This run uses the ASAP7 PDK with modified .lib files. The gates' delay, capacitance and power values were changed, so the results differ from those of the original ASAP7. The other PDK files (.lef, .gds, wire RC) are unchanged.

===== config.mk =====
export PLATFORM = asap7
export DESIGN_NAME = seqdet_scheduler
export DESIGN_NICKNAME = d
export VERILOG_FILES = /design/src/rtl/seqdet_scheduler.sv
export SDC_FILE = /design/constraint.sdc
export NUM_CORES = 1
export LEC_CHECK = 0
export ABC_AREA = 1
export BUFFER_PORTS_ARGS = -buffer_cell BUFx2_ASAP7_75t_R
export CAP_MARGIN = 25
export CELL_PAD_IN_SITES_DETAIL_PLACEMENT = 1
export CELL_PAD_IN_SITES_GLOBAL_PLACEMENT = 2
export CORE_MARGIN = 2
export CORE_UTILIZATION = 35
export CORNER = TC
export DETAILED_ROUTE_END_ITERATION = 10
export PLACE_DENSITY_LB_ADDON = 0.1
export RECOVER_POWER = 50
export SLEW_MARGIN = 20
export SYNTH_ARGS = -nofsm -noshare
export SYNTH_HDL_FRONTEND = slang
export SYNTH_SLANG_ARGS = --single-unit
export TC_NLDM_LIB_FILES = /design/modified/asap7sc7p5t_AO_RVT_TT_nldm_211120.lib /design/modified/asap7sc7p5t_INVBUF_RVT_TT_nldm_220122.lib /design/modified/asap7sc7p5t_OA_RVT_TT_nldm_211120.lib /design/modified/asap7sc7p5t_SIMPLE_RVT_TT_nldm_211120.lib /design/modified/asap7sc7p5t_SEQ_RVT_TT_nldm_220123.lib

===== constraint.sdc =====
# times in ps, capacitances in fF
create_clock -name clk -period 405 [get_ports clk]
set_input_delay 101.25 -clock clk [delete_from_list [all_inputs] [get_ports clk]]
set_output_delay 101.25 -clock clk [all_outputs]
set_load 5 [all_outputs]

===== src/rtl/seqdet_scheduler.sv =====
// Round-robin scheduler sharing one nine-state run-of-four detector.
// Serializes each granted word LSB-first and reports the match count per requester.
module seqdet_scheduler #(
   parameter int N     = 4,
   parameter int WIDTH = 8,
   parameter int IDW   = $clog2(N),
   parameter int CW    = $clog2(WIDTH + 1)
) (
   input  logic             clk,
   input  logic             rst,
   input  logic [N-1:0]     req,
   input  logic [N*WIDTH-1:0] data,
   output logic [N-1:0]     grant,
   output logic             busy,
   output logic             done,
   output logic [IDW-1:0]   done_id,
   output logic [CW-1:0]    match_count,
   output logic             z,
   output logic [8:0]       det_state
);

   typedef enum logic [1:0] {
      IDLE,
      SHIFT,
      DONE
   } state_t;

   localparam logic [CW-1:0] LAST  = CW'(WIDTH - 1);
   localparam logic [8:0]    DET_A = 9'b000000001;

   state_t             state_q, state_d;
   logic [IDW-1:0]     rr_ptr_q, rr_ptr_d;
   logic [IDW-1:0]     cur_id_q, cur_id_d;
   logic [WIDTH-1:0]   shreg_q, shreg_d;
   logic [CW-1:0]      bitcnt_q, bitcnt_d;
   logic [CW-1:0]      acc_q, acc_d;
   logic [8:0]         det_q, det_d;
   logic [N-1:0]       grant_q, grant_d;
   logic               done_q, done_d;
   logic [IDW-1:0]     done_id_q, done_id_d;
   logic [CW-1:0]      mcount_q, mcount_d;

   logic [IDW-1:0]     win;
   logic               found;
   logic [8:0]         det_nxt;

   // Detector step: zeros walk A/F-I -> B..E, ones walk A/B-E -> F..I.
   function automatic logic [8:0] det_next(input logic [8:0] s,
                                           input logic       w);
      logic [8:0] n;
      n = '0;
      if (!w) begin
         unique case (1'b1)
            s[1]:       n[2] = 1'b1;
            s[2]:       n[3] = 1'b1;
            s[3], s[4]: n[4] = 1'b1;
            default:    n[1] = 1'b1;
         endcase
      end else begin
         unique case (1'b1)
            s[5]:       n[6] = 1'b1;
            s[6]:       n[7] = 1'b1;
            s[7], s[8]: n[8] = 1'b1;
            default:    n[5] = 1'b1;
         endcase
      end
      return n;
   endfunction

   // Round-robin pick: first set request at or after rr_ptr, wrapping.
   always_comb begin
      int idx;
      win   = '0;
      found = 1'b0;
      idx   = 0;
      for (int i = 0; i < N; i++) begin
         idx = int'(rr_ptr_q) + i;
         if (idx >= N) idx = idx - N;
         if (!found && req[idx]) begin
            win   = IDW'(idx);
            found = 1'b1;
         end
      end
   end

   // Controller next-state, datapath and registered outputs.
   always_comb begin
      state_d   = state_q;
      rr_ptr_d  = rr_ptr_q;
      cur_id_d  = cur_id_q;
      shreg_d   = shreg_q;
      bitcnt_d  = bitcnt_q;
      acc_d     = acc_q;
      det_d     = det_q;
      grant_d   = '0;
      done_d    = 1'b0;
      done_id_d = done_id_q;
      mcount_d  = mcount_q;
      det_nxt   = det_next(det_q, shreg_q[0]);
      unique case (state_q)
         IDLE: begin
            if (found) begin
               grant_d[win] = 1'b1;
               cur_id_d     = win;
               rr_ptr_d     = (win == IDW'(N - 1)) ? '0 : win + 1'b1;
               shreg_d      = data[win*WIDTH +: WIDTH];
               bitcnt_d     = '0;
               acc_d        = '0;
               det_d        = DET_A;
               state_d      = SHIFT;
            end
         end
         SHIFT: begin
            det_d    = det_nxt;
            shreg_d  = shreg_q >> 1;
            bitcnt_d = bitcnt_q + 1'b1;
            if (det_nxt[4] || det_nxt[8]) acc_d = acc_q + 1'b1;
            if (bitcnt_q == LAST) begin
               state_d   = DONE;
               done_d    = 1'b1;
               done_id_d = cur_id_q;
               mcount_d  = acc_d;
            end
         end
         DONE: begin
            state_d = IDLE;
         end
         default: begin
            state_d = IDLE;
         end
      endcase
   end

   // State register with synchronous reset; a word in flight is dropped.
   always_ff @(posedge clk) begin
      if (rst) begin
         state_q   <= IDLE;
         rr_ptr_q  <= '0;
         cur_id_q  <= '0;
         shreg_q   <= '0;
         bitcnt_q  <= '0;
         acc_q     <= '0;
         det_q     <= DET_A;
         grant_q   <= '0;
         done_q    <= 1'b0;
         done_id_q <= '0;
         mcount_q  <= '0;
      end else begin
         state_q   <= state_d;
         rr_ptr_q  <= rr_ptr_d;
         cur_id_q  <= cur_id_d;
         shreg_q   <= shreg_d;
         bitcnt_q  <= bitcnt_d;
         acc_q     <= acc_d;
         det_q     <= det_d;
         grant_q   <= grant_d;
         done_q    <= done_d;
         done_id_q <= done_id_d;
         mcount_q  <= mcount_d;
      end
   end

   assign grant       = grant_q;
   assign busy        = (state_q != IDLE);
   assign done        = done_q;
   assign done_id     = done_id_q;
   assign match_count = mcount_q;
   assign det_state   = det_q;
   assign z           = det_q[4] | det_q[8];

endmodule


===== asap7_excerpts/config.mk =====
# From asap7/config.mk (excerpt)
# The design's config.mk overrides what is set with ?=.
export DONT_USE_CELLS          = *x1p*_ASAP7* *xp*_ASAP7*
export DONT_USE_CELLS          += SDF* ICG*
export MIN_ROUTING_LAYER       ?= M2
export MIN_CLK_ROUTING_LAYER   ?= M4
export MAX_ROUTING_LAYER       ?= M7

===== asap7_excerpts/tech.lef =====
# From asap7/lef/asap7_tech_1x_201209.lef (excerpt)
LAYER M2
  TYPE ROUTING ;
  DIRECTION HORIZONTAL ;
  WIDTH 0.018 ;
  PITCH 0.045 0.036 ;
END M2
LAYER M3
  TYPE ROUTING ;
  DIRECTION VERTICAL ;
  PITCH 0.036 ;
  WIDTH 0.018 ;
END M3
LAYER M4
  TYPE ROUTING ;
  DIRECTION HORIZONTAL ;
  PITCH 0.048 ;
  WIDTH 0.024 ;
END M4
LAYER M5
  TYPE ROUTING ;
  DIRECTION VERTICAL ;
  PITCH 0.048 ;
  WIDTH 0.024 ;
END M5
LAYER M6
  TYPE ROUTING ;
  DIRECTION HORIZONTAL ;
  PITCH 0.064 ;
  WIDTH 0.032 ;
END M6
LAYER M7
  TYPE ROUTING ;
  DIRECTION VERTICAL ;
  PITCH 0.064 ;
  WIDTH 0.032 ;
  TYPE ROUTING ;
  DIRECTION VERTICAL ;
END M7
# From asap7/lef/asap7sc7p5t_28_R_1x_220121a.lef (excerpt)
SITE asap7sc7p5t
  CLASS CORE ;
  SIZE 0.054 BY 0.270 ;
END asap7sc7p5t

===== asap7_excerpts/setRC.tcl =====
# From asap7/setRC.tcl (excerpt)
# Resistance in kohm and capacitance in fF, per um of wire. Final timing uses extracted values instead.
set_layer_rc -layer M2 -resistance 4.62311E-02 -capacitance 1.84542E-01
set_layer_rc -layer M3 -resistance 3.63251E-02 -capacitance 1.53955E-01
set_layer_rc -layer M4 -resistance 2.03083E-02 -capacitance 1.89434E-01
set_layer_rc -layer M5 -resistance 1.93005E-02 -capacitance 1.71593E-01
set_layer_rc -layer M6 -resistance 1.18619E-02 -capacitance 1.76146E-01
set_layer_rc -layer M7 -resistance 1.25311E-02 -capacitance 1.47030E-01
set_wire_rc -signal -resistance 3.23151E-02 -capacitance 1.73323E-01
set_wire_rc -clock -resistance 5.13971E-02 -capacitance 1.44549E-01

===== asap7_excerpts/modified/cells.lib =====
/* modified .lib: these are not the original PDK's values */
/* An excerpt, not the whole library; the values are the modified ones that the flow read. It holds,
   for a selection of cell families, the type with the most total area after synthesis of run 1.
   Some cells of the worst setup path after synthesis of run 1 are included. Some of that path's
   arcs have their delay table, with only the index points near the path's slews and loads. Further
   tables are examples, with their first few index points only. Units and nominal conditions, the
   same in each file, are given once. Everything else is left out. */
/* /design/modified/asap7sc7p5t_AO_RVT_TT_nldm_211120.lib (modified) */
library (asap7sc7p5t_AO_RVT_TT_nldm_211120) {
  delay_model : table_lookup;
  capacitive_load_unit (1,ff);
  leakage_power_unit : "1pW";
  time_unit : "1ps";
  voltage_unit : "1V";
  nom_voltage : 0.7;
  lu_table_template (delay_template_7x7_x1) {
    variable_1 : input_net_transition;
    variable_2 : total_output_net_capacitance;
  }
  cell (AOI21x1_ASAP7_75t_R) {
    area : 0.11664;
    leakage_power () {
      value : 208.213;
    }
    pin (Y) {
      direction : output;
      function : "(!A1 * !B) + (!A2 * !B)";
      max_capacitance : 23.04;
      timing () {
        related_pin : "A1";
        timing_sense : negative_unate;
        timing_type : combinational;
        cell_rise (delay_template_7x7_x1) {
          index_1 ("5, 10, 20");
          index_2 ("0.36, 0.72, 1.44");
          values ( \
            "6.33247, 7.51672, 9.79224", \
            "7.29906, 8.47208, 10.7612", \
            "8.74127, 10.1534, 12.6972" \
          );
        }
      }
    }
    pin (A1) {
      direction : input;
      capacitance : 1.1904;
    }
    pin (A2) {
      direction : input;
      capacitance : 1.03072;
    }
    pin (B) {
      direction : input;
      capacitance : 1.21378;
    }
  }
}
/* /design/modified/asap7sc7p5t_INVBUF_RVT_TT_nldm_220122.lib (modified) */
library (asap7sc7p5t_INVBUF_RVT_TT_nldm_211120) {
  lu_table_template (delay_template_7x7_x1) {
    variable_1 : input_net_transition;
    variable_2 : total_output_net_capacitance;
  }
  power_lut_template (power_template_7x7_x1) {
    variable_1 : input_transition_time;
    variable_2 : total_output_net_capacitance;
  }
  cell (BUFx2_ASAP7_75t_R) {
    area : 0.0729;
    leakage_power () {
      value : 291.952;
    }
    pin (Y) {
      direction : output;
      function : "A";
      max_capacitance : 92.16;
    }
    pin (A) {
      direction : input;
      capacitance : 0.59305;
    }
  }
  cell (BUFx6f_ASAP7_75t_R) {
    area : 0.1458;
    pin (Y) {
      direction : output;
      function : "A";
      max_capacitance : 184.32;
      timing () {
        related_pin : "A";
        timing_sense : positive_unate;
        timing_type : combinational;
        cell_fall (delay_template_7x7_x1) {
          index_1 ("10, 20, 40");
          index_2 ("5.76, 11.52, 23.04");
          values ( \
            "12.5598, 14.9333, 19.1678", \
            "14.7917, 17.1654, 21.3899", \
            "18.6494, 21.1056, 25.3647" \
          );
        }
      }
    }
    pin (A) {
      direction : input;
      capacitance : 1.33519;
    }
  }
  cell (INVx1_ASAP7_75t_R) {
    area : 0.04374;
    leakage_power () {
      value : 50.6472;
    }
    pin (Y) {
      direction : output;
      function : "!A";
      max_capacitance : 46.08;
      timing () {
        related_pin : "A";
        timing_sense : negative_unate;
        timing_type : combinational;
        cell_rise (delay_template_7x7_x1) {
          index_1 ("5, 10");
          index_2 ("0.72, 1.44, 2.88");
          values ( \
            "5.24943, 7.47935, 11.8374", \
            "6.61151, 8.82808, 13.1578" \
          );
        }
      }
      internal_power () {
        related_pin : "A";
        rise_power (power_template_7x7_x1) {
          index_1 ("5, 10, 20");
          index_2 ("0.72, 1.44");
          values ( \
            "0.126439, 0.129747", \
            "0.120886, 0.124008", \
            "0.11894, 0.120912" \
          );
        }
      }
    }
    pin (A) {
      direction : input;
      capacitance : 0.570334;
    }
  }
}
/* /design/modified/asap7sc7p5t_OA_RVT_TT_nldm_211120.lib (modified) */
library (asap7sc7p5t_OA_RVT_TT_nldm_211120) {
  lu_table_template (delay_template_7x7_x1) {
    variable_1 : input_net_transition;
    variable_2 : total_output_net_capacitance;
  }
  cell (OA21x2_ASAP7_75t_R) {
    area : 0.10206;
    leakage_power () {
      value : 179.6;
    }
    pin (Y) {
      direction : output;
      function : "(A1 * B) + (A2 * B)";
      max_capacitance : 92.16;
      timing () {
        related_pin : "A1";
        timing_sense : positive_unate;
        timing_type : combinational;
        cell_rise (delay_template_7x7_x1) {
          index_1 ("5, 10, 20");
          index_2 ("1.44, 2.88");
          values ( \
            "21.8763, 25.7012", \
            "23.4537, 27.276", \
            "26.8869, 30.6512" \
          );
        }
      }
    }
    pin (A1) {
      direction : input;
      capacitance : 0.465935;
    }
    pin (A2) {
      direction : input;
      capacitance : 0.491308;
    }
    pin (B) {
      direction : input;
      capacitance : 0.481029;
    }
  }
}
/* /design/modified/asap7sc7p5t_SIMPLE_RVT_TT_nldm_211120.lib (modified) */
library (asap7sc7p5t_SIMPLE_RVT_TT_nldm_211120) {
  lu_table_template (delay_template_7x7_x1) {
    variable_1 : input_net_transition;
    variable_2 : total_output_net_capacitance;
  }
  power_lut_template (power_template_7x7_x1) {
    variable_1 : input_transition_time;
    variable_2 : total_output_net_capacitance;
  }
  cell (AND3x1_ASAP7_75t_R) {
    area : 0.08748;
    leakage_power () {
      value : 108.821;
    }
    pin (Y) {
      direction : output;
      function : "(A * B * C)";
      max_capacitance : 46.08;
      timing () {
        related_pin : "A";
        timing_sense : positive_unate;
        timing_type : combinational;
        cell_rise (delay_template_7x7_x1) {
          index_1 ("5, 10, 20");
          index_2 ("0.72, 1.44");
          values ( \
            "21.4651, 25.1719", \
            "22.735, 26.4881", \
            "25.5438, 29.189" \
          );
        }
      }
    }
    pin (A) {
      direction : input;
      capacitance : 0.690013;
    }
    pin (B) {
      direction : input;
      capacitance : 0.647028;
    }
    pin (C) {
      direction : input;
      capacitance : 0.646179;
    }
  }
  cell (NAND2x1_ASAP7_75t_R) {
    area : 0.08748;
    leakage_power () {
      value : 178.822;
    }
    pin (Y) {
      direction : output;
      function : "(!A) + (!B)";
      max_capacitance : 46.08;
      timing () {
        related_pin : "A";
        timing_sense : negative_unate;
        timing_type : combinational;
        cell_rise (delay_template_7x7_x1) {
          index_1 ("5, 10, 20");
          index_2 ("0.72, 1.44");
          values ( \
            "10.2733, 13.2079", \
            "11.9716, 15.0025", \
            "15.5932, 18.567" \
          );
        }
      }
    }
    pin (A) {
      direction : input;
      capacitance : 0.990183;
    }
    pin (B) {
      direction : input;
      capacitance : 0.990331;
    }
  }
  cell (NOR2x1_ASAP7_75t_R) {
    area : 0.08748;
    leakage_power () {
      value : 122.274;
    }
    pin (Y) {
      direction : output;
      function : "(!A * !B)";
      max_capacitance : 46.08;
      timing () {
        related_pin : "B";
        timing_sense : negative_unate;
        timing_type : combinational;
        cell_rise (delay_template_7x7_x1) {
          index_1 ("5, 10, 20");
          index_2 ("0.72, 1.44, 2.88");
          values ( \
            "4.84976, 6.58611, 9.95194", \
            "5.73094, 7.51035, 10.8397", \
            "7.24396, 9.33687, 12.7576" \
          );
        }
      }
      internal_power () {
        related_pin : "B";
        rise_power (power_template_7x7_x1) {
          index_1 ("5, 10");
          index_2 ("0.72, 1.44, 2.88");
          values ( \
            "0.19615, 0.199994, 0.202756", \
            "0.189931, 0.195846, 0.197487" \
          );
        }
      }
    }
    pin (A) {
      direction : input;
      capacitance : 0.841142;
    }
    pin (B) {
      direction : input;
      capacitance : 0.854431;
    }
  }
  cell (NOR2x2_ASAP7_75t_R) {
    area : 0.1458;
    pin (Y) {
      direction : output;
      function : "(!A * !B)";
      max_capacitance : 92.16;
      timing () {
        related_pin : "A";
        timing_sense : negative_unate;
        timing_type : combinational;
        cell_rise (delay_template_7x7_x1) {
          index_1 ("5, 10, 20");
          index_2 ("2.88, 5.76, 11.52, 23.04");
          values ( \
            "7.26603, 10.6214, 17.2738, 30.5432", \
            "8.16631, 11.5385, 18.1961, 31.4701", \
            "9.76969, 13.1673, 19.8512, 33.139" \
          );
        }
      }
      timing () {
        related_pin : "B";
        timing_sense : negative_unate;
        timing_type : combinational;
        cell_rise (delay_template_7x7_x1) {
          index_1 ("5, 10, 20, 40");
          index_2 ("1.44, 2.88");
          values ( \
            "4.92408, 6.63791", \
            "5.83567, 7.59531", \
            "7.33264, 9.4459", \
            "9.33539, 12.0925" \
          );
        }
        cell_fall (delay_template_7x7_x1) {
          index_1 ("10, 20, 40, 80");
          index_2 ("5.76, 11.52, 23.04");
          values ( \
            "9.73524, 15.329, 26.4182", \
            "11.8098, 17.3685, 28.4412", \
            "15.5423, 21.5984, 32.6217", \
            "20.8174, 28.8435, 41.2613" \
          );
        }
      }
    }
    pin (A) {
      direction : input;
      capacitance : 1.62186;
    }
    pin (B) {
      direction : input;
      capacitance : 1.7227;
    }
  }
  cell (NOR3x1_ASAP7_75t_R) {
    area : 0.16038;
    pin (Y) {
      direction : output;
      function : "(!A * !B * !C)";
      max_capacitance : 46.08;
      timing () {
        related_pin : "B";
        timing_sense : negative_unate;
        timing_type : combinational;
        cell_fall (delay_template_7x7_x1) {
          index_1 ("5, 10, 20");
          index_2 ("0.72, 1.44");
          values ( \
            "6.25772, 7.72688", \
            "7.16537, 8.63854", \
            "9.10683, 10.6533" \
          );
        }
      }
    }
    pin (A) {
      direction : input;
      capacitance : 1.10531;
    }
    pin (B) {
      direction : input;
      capacitance : 1.0737;
    }
    pin (C) {
      direction : input;
      capacitance : 1.03757;
    }
  }
  cell (XOR2x2_ASAP7_75t_R) {
    area : 0.16038;
    leakage_power () {
      value : 260.832;
    }
    pin (Y) {
      direction : output;
      function : "(A * !B) + (!A * B)";
      max_capacitance : 92.16;
      timing () {
        related_pin : "A";
        timing_sense : positive_unate;
        timing_type : combinational;
        when : "!B";
        cell_rise (delay_template_7x7_x1) {
          index_1 ("5, 10");
          index_2 ("1.44, 2.88, 5.76");
          values ( \
            "15.9022, 18.5991, 23.2212", \
            "16.7349, 19.43, 24.052" \
          );
        }
      }
    }
    pin (A) {
      direction : input;
      capacitance : 0.95767;
    }
    pin (B) {
      direction : input;
      capacitance : 1.01091;
    }
  }
}
/* /design/modified/asap7sc7p5t_SEQ_RVT_TT_nldm_220123.lib (modified) */
library (asap7sc7p5t_SEQ_RVT_TT_nldm_220123) {
  lu_table_template (delay_template_7x7) {
    variable_1 : input_net_transition;
    variable_2 : total_output_net_capacitance;
  }
  power_lut_template (passive_power_template_7x1) {
    variable_1 : input_transition_time;
  }
  cell (DFFHQNx1_ASAP7_75t_R) {
    area : 0.2916;
    leakage_power () {
      value : 328.524;
    }
    pin (QN) {
      direction : output;
      function : "IQN";
      max_capacitance : 46.08;
      timing () {
        related_pin : "CLK";
        timing_sense : non_unate;
        timing_type : rising_edge;
        cell_rise (delay_template_7x7) {
          index_1 ("5, 10");
          index_2 ("0.72, 1.44");
          values ( \
            "38.915, 42.9596", \
            "40.3474, 44.3965" \
          );
        }
      }
    }
    pin (CLK) {
      direction : input;
      capacitance : 0.564936;
      internal_power () {
        when : "(!D * !QN)";
        fall_power (passive_power_template_7x1) {
          index_1 ("5, 10");
          values ( \
            "0.585314, 0.581813" \
          );
        }
      }
    }
    pin (D) {
      direction : input;
      capacitance : 0.664998;
    }
    ff (IQN,IQNN) {
      clocked_on : "CLK";
      next_state : "!D";
    }
  }
}

The following results are with the modified .lib, not the original.
# == Cells and area after synthesis of run 1, for the excerpt's cell types ==
# synth_cell_usage
cell_type,count,total_area_um2
DFFHQNx1,42,12.247
NOR2x1,123,10.760
NOR3x1,25,4.010
INVx1,80,3.499
NOR2x2,21,3.062
AOI21x1,15,1.750
OA21x2,13,1.327
NAND2x1,8,0.700
BUFx2,9,0.656
AND3x1,6,0.525
XOR2x2,3,0.481
BUFx6f,3,0.437
other types (14),37,4.418
total,385,43.871

# == Worst setup path after synthesis of run 1, arc by arc ==
# Ideal clock, no wire load.
# synth_launch
kind,input port to flip-flop
input_arrival_ps,101.2
# synth_arcs
cell_type,arc,edges,input_transition_ps,load_cap_fF,cell_delay_ps
NOR2x1,B -> Y,fall -> rise,0.0,1.56,6.0
NOR2x2,A -> Y,rise -> fall,10.8,2.26,7.1
NOR2x1,A -> Y,fall -> rise,8.0,1.72,8.5
NOR2x2,B -> Y,rise -> fall,12.1,5.80,10.2
NOR2x2,B -> Y,fall -> rise,14.7,2.60,8.1
NOR2x2,A -> Y,rise -> fall,10.3,1.62,6.4
NOR2x2,A -> Y,fall -> rise,6.7,7.95,13.5
NOR2x2,B -> Y,rise -> fall,23.1,6.08,12.7
BUFx6f,A -> Y,fall -> fall,16.5,8.52,15.2
NOR2x1,B -> Y,fall -> rise,9.1,0.85,5.9
NOR2x1,B -> Y,rise -> fall,7.4,0.85,5.1
NOR2x1,B -> Y,fall -> rise,6.9,1.03,5.9
NOR3x1,B -> Y,rise -> fall,8.9,0.85,7.2
NOR2x1,B -> Y,fall -> rise,12.0,0.85,6.4
NOR2x1,B -> Y,rise -> fall,7.8,1.72,6.9
NOR2x2,B -> Y,fall -> rise,10.1,0.66,4.9
# synth_capture
arrival_ps,231.3
t_required_ps,393.2
slack_ps,161.9

The following results are with the modified .lib, not the original.
==> results.tsv, run 1 <==
metric	value	unit
Multi-input gate area	25.9	µm²
final hold vios	0	
Post-CTS Repair Setup Buffers	0	
WS Path Type	reg -> reg	
Core Region	120	µm²
# IOs	60	
Hold Buf Count CTS	0	
post_cts resized	0	
All-Layer GR Usage	4.51	%
crit path capture type	flop	
Port Buffers	59	
register bit total from synthesis	42	
main area contributors after synthesis	DFFHQNx1, NOR2x1, NOR3x1	
M3 wire len	375	µm
Post-Route Skew	2.66	ps
Yosys warnings	1	
Worst-path clk slew	18	ps
asr flop ratio synth	0	%
share of layout cells above drive strength 1	27.8	%
row cnt	40	
Via density	5.44	
Arrival @ worst endpoint	371	ps
most frequent cells after synthesis	NOR2x1, INVx1, DFFHQNx1, NOR3x1, NOR2x2	
most used cell, CP	NOR2x1	
Clock Tree Buf Depth	2	
Hold Path Class	reg -> reg	
CTS tree	done	
register area share after synthesis	27.9	%
Via Count	2805	
M4 WL	52	µm
drt pass-1 iters	2	
largest net degree at the start of global routing	26	
DP HPWL	659	µm
GRT overflow	0	
die area	231	µm²
nets	473	
crit-path max cell delay	86	ps
DRC	0	
Netlist cell types	26	
top-count cell post-synth	NOR2x1	
Power Total	595	µW
Starting DRT DRC Count	39	
final WL	826	µm
Worst Tran Pin Value	131	ps
ant diodes	0	
Avg Cell Area, Syn	0.114	µm²
Synth Net Count	423	
Slowest-stage cell, CP	DFFHQNx1	
Clock Latency Late Sink	37	ps
die height	15.2	µm
Slew Viols, Final	0	
number of global-route vias before repair	2940	
crit-path cells	INVx8, NOR2x1, NOR2x1, NOR2x1, AOI21x1, NOR2x1, INVx1, OA21x2, NOR2x1, INVx1, AOI21x1	
global-route wire length before repair	1.36	mm
WL/cell	1.60	µm
crit start category	flop	
status	finished, final reports clean	
Leakage	0.0561	µW
Fmax	2920	MHz
fill count	821	
clock sink total	42	
H-tree depth	2	
Sum Neg Setup Slack	0	ps
Post-Syn Area	43.9	µm²
share of the synthesized area in the top cell type	27.9	%
GPL Wtd Cong	0.503	
Die Wd	15.2	µm
TritonCTS buffer count	5	
RSZ-0062 raised after global routing	false	
cells after synthesis	385	
Setup violations, final	0	
fin crit period	343	ps
Synth-to-Final Area Change	13.3	%
Pwr Density	12000	nW/µm²
WL M2	344	µm
Worst IR Drop VDD	5.98	mV
dominant cell type by area after synthesis	DFFHQNx1	
Worst Path Required	433	ps
crit-path max FO	19	
Post-synth top flop	DFFHQNx1	
MaxCap Viol Count	0	
CTS root buf	BUFx4	
Initial Util	36.5	%
fin crit share	84.7	%
post-route ant nets	0	
register area	12.2	µm²
Rel. slew slack	59.2	%
cell type report:
type	count	area share, %
Inverter	88	8.12
Clock inverter	2	0.352
Multi-Input combinational cell	238	52.1
Tap cell	80	4.69
Timing Repair Buffer	60	8.80
Clock buffer	6	1.26
Sequential cell	42	24.6
state kept, by name (all words and copies together), names as in the netlist:
name / flops
done: 1
det_state: 9
shreg_q: 8
match_count: 4
cur_id_q: 2
done_id: 2
acc_q: 4
grant: 4
rr_ptr_q: 2
bitcnt_q: 4
state_q: 2
power by group:
part           total (µW)  switching [µW]  internal, µW  leakage (µW)
combinational         346             242           103        0.0410
clock                68.1            48.4          19.7       0.00177
sequential            181            19.5           162        0.0133
total                 595             310           285        0.0561
per-layer routing:
layer  vias to the layer above  part of all wire (%)  GRT usage [%]
M2                        1431                    42           9.47
M3                          86                    45           8.73
M6                           0                     0              0
M4                          46                   6.3           1.91
M1                        1242                     -              -
M5                           0                   6.4           1.94
M7                           -                     0              0
final timing paths:
kind               start     endpoint  slack (ps)  depth (start not counted)
max          rr_ptr_q[0]  bitcnt_q[2]          62                         11
min          bitcnt_q[2]  bitcnt_q[2]          45                          1
max reg2reg  rr_ptr_q[0]  bitcnt_q[2]          62                         11
min reg2reg  bitcnt_q[2]  bitcnt_q[2]          45                          1
critical path: cells and delay by family (launching register included):
| kind | cells | cell delay, ps |
|---|---|---|
| simple gates | 5 | 95 |
| buf+inv | 3 | 89 |
| flops | 1 | 86 |
| compound gates | 3 | 60 |
through the flow:
stage / area (µm²) / hold slack (ps) / setup slack (ps) / cells / utilization (%)
after floorplan: 43.9 / 42.8 / 162 / 385 / -
after global placement: 49.1 / 44.6 / 86.2 / 508 / 40.8
after detailed placement: 49.1 / 44.1 / 81.0 / 508 / 40.8
after CTS: 49.9 / 44.7 / 97.5 / 516 / 41.5
after global routing: 49.7 / 46.3 / 42.9 / 516 / 41.4
final: 49.7 / 44.8 / 62.1 / 516 / 41.4
cells by family (layout without fill, tap and decap cells):
kind of cell           count (synthesis)  count (layout)  synth area share (%)
AO/OA/AOI/OAI                         46              46                  12.6
XOR/XNOR                               6               6                  2.26
AND/OR/NAND/NOR                      186             186                  44.5
buffers and inverters                105             156                  12.7
flip-flops                            42              42                  27.9
layout by cell type, fill, tap and decap left out, drive strengths merged:
cell type  netlist  routed
NOR2           144     144
INV             88      90
BUF             17      66
DFFHQN          42      42
NOR3            26      26
AOI21           15      15
OA21            13      13
NAND2            8       8
AOI22            8       8
AND3             6       6
OA211            4       4
OA22             4       4
XOR2             4       4
XNOR2            2       2
AND2             1       1
AO22             1       1
AND4             1       1
AO21             1       1
Note: power is estimated with default switching activity, not from simulation.
==> inputs of run 2 (changes only) <==
clock period = 339 ps   (was 405 ps; I/O delays follow)
The following results are with the modified .lib, not the original.
==> run 2 against run 1 <==
  * Cell count grew 0.78%
  * Hold slack lost 0.55 ps
  * Combinational power grew 22%
  * Clock skew grew 0.59 ps
  * Global-route usage grew 0.069 points
  * Flip-flop and latch count is the same
  * Clock-buffer cell count shrank 1
  * Via count grew 1.1%
  * Utilization grew 0.53 points
  * Maximum frequency grew 30%
  * Die area is the same
  * Worst setup slack gained 14 ps
  * Critical path type unchanged
==> results.tsv, run 2 (synthesis gave the netlist of run 1 again) <==
metric	value	unit	change
WL/cell	1.61	µm	+0.67%
Rel. slew slack	75.3	%	+16 points
Via Count	2837		+1.1%
Leakage	0.0574	µW	+2.3%
H-tree depth	2		unchanged
clock sink total	42		unchanged
Port Buffers	59		unchanged
Slew Viols, Final	0		unchanged
All-Layer GR Usage	4.58	%	+0.069 points
register area	12.2	µm²	unchanged
max FFs per register	9		unchanged
MaxCap Viol Count	0		unchanged
share of layout cells above drive strength 1	28.6	%	+0.88 points
die area	231	µm²	unchanged
GRT overflow	0		unchanged
Min-Delay Path Depth	1		unchanged
post_cts resized	0		unchanged
number of global-route vias before repair	2969		+0.99%
Hold Buf Count CTS	0		unchanged
DR top layer	M5		
Initial Util	36.5	%	unchanged
CTS tree	done		
register share of total power	29.0	%	-1.4 points
Hold Path Class	reg -> reg		
Clock Tree Buf Depth	2		unchanged
Sum Neg Setup Slack	0	ps	unchanged
CTS root buf	BUFx4		
post-route ant nets	0		unchanged
Synth-to-Final Area Change	14.8	%	
Worst IR Drop VDD	6.59	mV	+10%
crit-path max FO	24		+5
Arrival @ worst endpoint	290	ps	-80 ps
status	finished, final reports clean		
most used cell, CP	NOR2x1		
DP HPWL	675	µm	+2.4%
Die Wd	15.2	µm	unchanged
WS Path Type	reg -> reg		
# IOs	60		unchanged
global-route wire length before repair	1.40	mm	+2.9%
Setup violations, final	0		unchanged
crit start category	flop		
nets	477		+0.85%
ant diodes	0		unchanged
Post-CTS Repair Setup Buffers	0		unchanged
RSZ-0062 raised after global routing	false		
Worst-path clk slew	21	ps	+3 ps
crit path capture type	flop		
most common cell after layout, fill and taps aside	NOR2x1		
TritonCTS buffer count	5		unchanged
final WL	838	µm	+1.5%
drt pass-1 iters	2		unchanged
Clock Latency Late Sink	38	ps	about the same
fill count	862		+5.0%
M3 wire len	394	µm	+5.1%
crit-path cells	BUFx2, INVx8, NOR2x1, NOR2x1, NOR2x1, INVx2, NOR2x1, INVx2, NOR3x2, NOR2x2, NOR2x1, NOR2x1, NOR2x1, NOR3x1, NOR2x1, NOR2x1, NOR2x2		
Comb pwr share	58.6	%	+0.5 points
Power Total	721	µW	+21%
Pint	341	µW	+20%
worst reg-to-reg path cell count	17		+6
Post-Route Skew	3.25	ps	+0.586 ps
row cnt	40		unchanged
DRC	0		unchanged
Core Region	120	µm²	unchanged
commonest cells after routing, fill and taps aside	NOR2x1, INVx1, BUFx2		
Worst Tran Pin Value	79.0	ps	-51.7 ps
largest net degree at the start of global routing	25		-3.8%
Fmax	3800	MHz	+30%
Slowest-stage cell, CP	DFFHQNx1		
sw power	379	µW	+22%
die height	15.2	µm	unchanged
Sw Ratio	52.6	%	+0.46 points
M4 WL	46	µm	-12%
Multi-input gate area	26.0	µm²	+0.23%
final hold vios	0		unchanged
Pwr Density	14300	nW/µm²	+19%
GPL Wtd Cong	0.501		-0.24%
fin crit share	77.6	%	-7.0 points
Starting DRT DRC Count	36		-7.7%
clock share of power	12.4	%	+1.0 points
Worst Path Required	366	ps	-67 ps
fin crit period	263	ps	-79.7 ps
WL M2	355	µm	+3.2%
crit-path max cell delay	43	ps	-44 ps
Via density	5.46		+0.36%
run 2: final cells by class:
class	count	share of cell area, %
Multi-Input combinational cell	238	51.6
Clock buffer	5	1.01
Clock inverter	3	1.07
Inverter	88	8.02
Sequential cell	42	24.3
Timing Repair Buffer	64	9.35
Tap cell	80	4.63
run 2: final timing paths:
| check | start | endpoint | slack [ps] |
|---|---|---|---|
| max | rr_ptr_q[0] | shreg_q[1] | 76 |
| min | bitcnt_q[2] | bitcnt_q[2] | 44 |
| max reg2reg | rr_ptr_q[0] | shreg_q[1] | 76 |
| min reg2reg | bitcnt_q[2] | bitcnt_q[2] | 44 |
run 2: power by group through the flow:
stage,combinational (µW),sequential [µW],clock [µW]
final,423,209,89.1
after global routing,459,211,96.0
after CTS,434,209,92.1
after detailed placement,432,215,0
after global placement,430,215,0
after floorplan,405,214,0
run 2: routing by layer:
metal	vias up	GRT usage (%)
M1	1250	-
M2	1463	10.0
M3	85	9.19
M4	39	1.72
M5	0	1.31
M6	0	0
M7	-	0
run 2: metrics by stage:
stage / instance area [µm²] / instances / util [%] / worst slack, ps / hold slack (ps)
finish: 50.4 / 520 / 41.9 / 75.8 / 44.3
CTS: 50.5 / 520 / 42.0 / 80.8 / 44.1
detailed placement: 49.4 / 512 / 41.1 / 56.6 / 44.3
global placement: 49.4 / 512 / 41.1 / 58.0 / 43.7
global route: 50.4 / 520 / 41.9 / 59.1 / 45.8
floorplan: 43.9 / 385 / - / 112 / 42.8
run 2: critical path: cells and delay by family, from the launching register on:
kind	cells	cell delay, ps
DFF	1	43
and+or+nand+nor	13	147
buffers and inverters	4	53
==> inputs of run 3 (changes only) <==
CORE_UTILIZATION = 32   (was 35)
clock period = 240 ps   (was 339 ps; I/O delays follow)
The following results are with the modified .lib, not the original.
==> run 3 against run 2 <==
  * Worst setup slack worse by 60 ps
  * Die area grew 6.9%
  * Global-route usage decreased by 0.24 points
  * Flip-flop and latch count is the same
  * Cell area rose by 0.75%
  * Hold slack lost 0.55 ps
  * Critical path depth is 1 lower
  * Combinational power rose by 46%
  * Non-clock buffer count grew 5
  * Register-to-register slack worse by 60 ps
  * Largest cell class unchanged
==> results.tsv, run 3 (synthesis gave the netlist of run 1 again) <==
metric	value	unit	change
crit-path max FO	9		-63%
Core Region	132	µm²	+9.6%
post-route ant nets	0		unchanged
Clock Tree Buf Depth	2		unchanged
Slowest-stage cell, CP	DFFHQNx1		
crit start category	flop		
design area	50.7	µm²	+0.75%
worst reg2reg setup slack	16	ps	-60 ps
Die Wd	15.7	µm	+3.4%
Pint	498	µW	+46%
RSZ-0062 raised after global routing	false		
Clock Latency Late Sink	37	ps	about the same
clock sink total	42		unchanged
Worst Tran Pin Value	63.1	ps	-15.9 ps
Min-Delay Path Depth	1		unchanged
Hold Path Class	reg -> reg		
row cnt	42		+5.0%
Pwr Density	20300	nW/µm²	+42%
Worst-path clk slew	19	ps	-2 ps
DP HPWL	696	µm	+3.0%
Post-Route Skew	3.14	ps	-0.104 ps
Worst Path Required	266	ps	-100 ps
GRT overflow	0		unchanged
Via density	5.45		-0.18%
fill count	890		+3.2%
All-Layer GR Usage	4.33	%	-0.24 points
WS Path Type	reg -> reg		
worst reg-to-reg path cell count	16		-1
CTS root buf	BUFx4		
Rel. slew slack	80.3	%	+5.0 points
Hold WS	43.7	ps	-0.553 ps
DRC	0		unchanged
final WL	852	µm	+1.7%
Via Count	2881		+1.6%
commonest cells after routing, fill and taps aside	NOR2x1, INVx1, BUFx2		
Initial Util	33.3	%	-3.2 points
TritonCTS buffer count	5		unchanged
CP Buf/Inv Count	5		+1
MaxCap Viol Count	0		unchanged
Hold Buf Count CTS	0		unchanged
R2R Path Start	rr_ptr_q[0]		
Leakage	0.0593	µW	+3.3%
CTS tree	done		
Finished Core Util	38.5	%	-3.4 points
fin crit period	224	ps	-39.2 ps
share of layout cells above drive strength 1	29.4	%	+0.80 points
register share of total power	28.8	%	-0.2 points
crit-path cells	BUFx3, INVx8, NOR2x2, NOR2x1, NOR2x1, INVx2, NOR2x1, INVx2, NOR3x1, NOR2x1, INVx2, NOR2x1, NOR3x1, NOR2x1, NOR2x1, NOR2x2		
global-route wire length before repair	1.40	mm	-0.21%
status	finished, final reports clean		
Fmax	4460	MHz	+18%
H-tree depth	2		unchanged
Comb pwr share	60.1	%	+1.5 points
Sw Ratio	51.6	%	-1.0 points
fin crit share	93.3	%	+16 points
nets	482		+1.0%
crit-path max cell delay	42	ps	about the same
Worst R2R End	shreg_q[6]		
die height	15.7	µm	+3.4%
most used cell, CP	NOR2x1		
number of global-route vias before repair	2906		-2.1%
drt pass-1 iters	2		unchanged
final hold vios	0		unchanged
Slew Viols, Final	0		unchanged
largest net degree at the start of global routing	20		-20%
Setup violations, final	0		unchanged
crit path capture type	flop		
ant diodes	0		unchanged
Sum Neg Setup Slack	0	ps	unchanged
Min-Delay Endpoint	bitcnt_q[2]		
Synth-to-Final Area Change	15.7	%	
Starting DRT DRC Count	49		+36%
GPL Wtd Cong	0.503		+0.38%
# IOs	60		unchanged
die area	247	µm²	+6.9%
Post-CTS Repair Setup Buffers	0		unchanged
clock share of power	11.1	%	-1.3 points
min-delay src	bitcnt_q[2]		
Worst IR Drop VDD	6.60	mV	about the same
Port Buffers	59		unchanged
CP delay by family, top	simple AND/OR/NAND/NOR gates		
Arrival @ worst endpoint	250	ps	-40 ps
post_cts resized	0		unchanged
WL/cell	1.61	µm	about the same
placed inst area	50.0	µm²	+1.2%
most common cell after layout, fill and taps aside	NOR2x1		
max FFs per register	9		unchanged
sw power	530	µW	+40%
==> run 3: layout make-up <==
type | count | area, µm² | share of cell area [%]
well taps | 84 | 2.45 | 4.83
repair buffers | 69 | 5.22 | 10.3
clock buffers | 6 | 0.627 | 1.24
clock inverters | 2 | 0.175 | 0.345
multi-input cells | 238 | 26.0 | 51.2
flip-flops and latches | 42 | 12.2 | 24.1
inverters | 88 | 4.04 | 7.96
==> run 3: power by group through the flow <==
stage | sequential (µW) | combinational (µW) | clock [µW]
6_report | 296 | 618 | 114
5_1_grt | 298 | 667 | 124
4_1_cts | 296 | 634 | 117
3_5_place_dp | 305 | 632 | 0
3_3_place_gp | 304 | 630 | 0
2_1_floorplan | 302 | 573 | 0
==> run 3: per-stage QoR <==
step | worst slack (ps) | instances | total power, µW
after floorplan | 32.2 | 385 | 875
after global placement | 18.1 | 521 | 934
after detailed placement | 16.6 | 521 | 936
after CTS | 16.4 | 529 | 1050
after global routing | 0.887 | 529 | 1090
final | 16.0 | 529 | 1030
==> run 3: routing by layer <==
layer	track usage (%)	wire length, µm	vias up
M7	0	0	-
M6	0	0	0
M5	1.37	48	0
M4	1.82	49	43
M3	8.59	400	85
M2	9.26	353	1493
M1	-	-	1260
==> run 3: how the worst max path moves through the flow <==
stage / startpoint / endpoint / slack (ps) / depth (start not counted)
2_1_floorplan: rr_ptr_q[1] / shreg_q[2] / 32 / 15
3_3_place_gp: req[1] / rr_ptr_q[1] / 18 / 14
3_5_place_dp: req[1] / rr_ptr_q[1] / 17 / 14
4_1_cts: rr_ptr_q[1] / shreg_q[0] / 16 / 13
5_1_grt: rr_ptr_q[0] / shreg_q[3] / 0.9 / 16
6_report: rr_ptr_q[0] / shreg_q[6] / 16 / 16
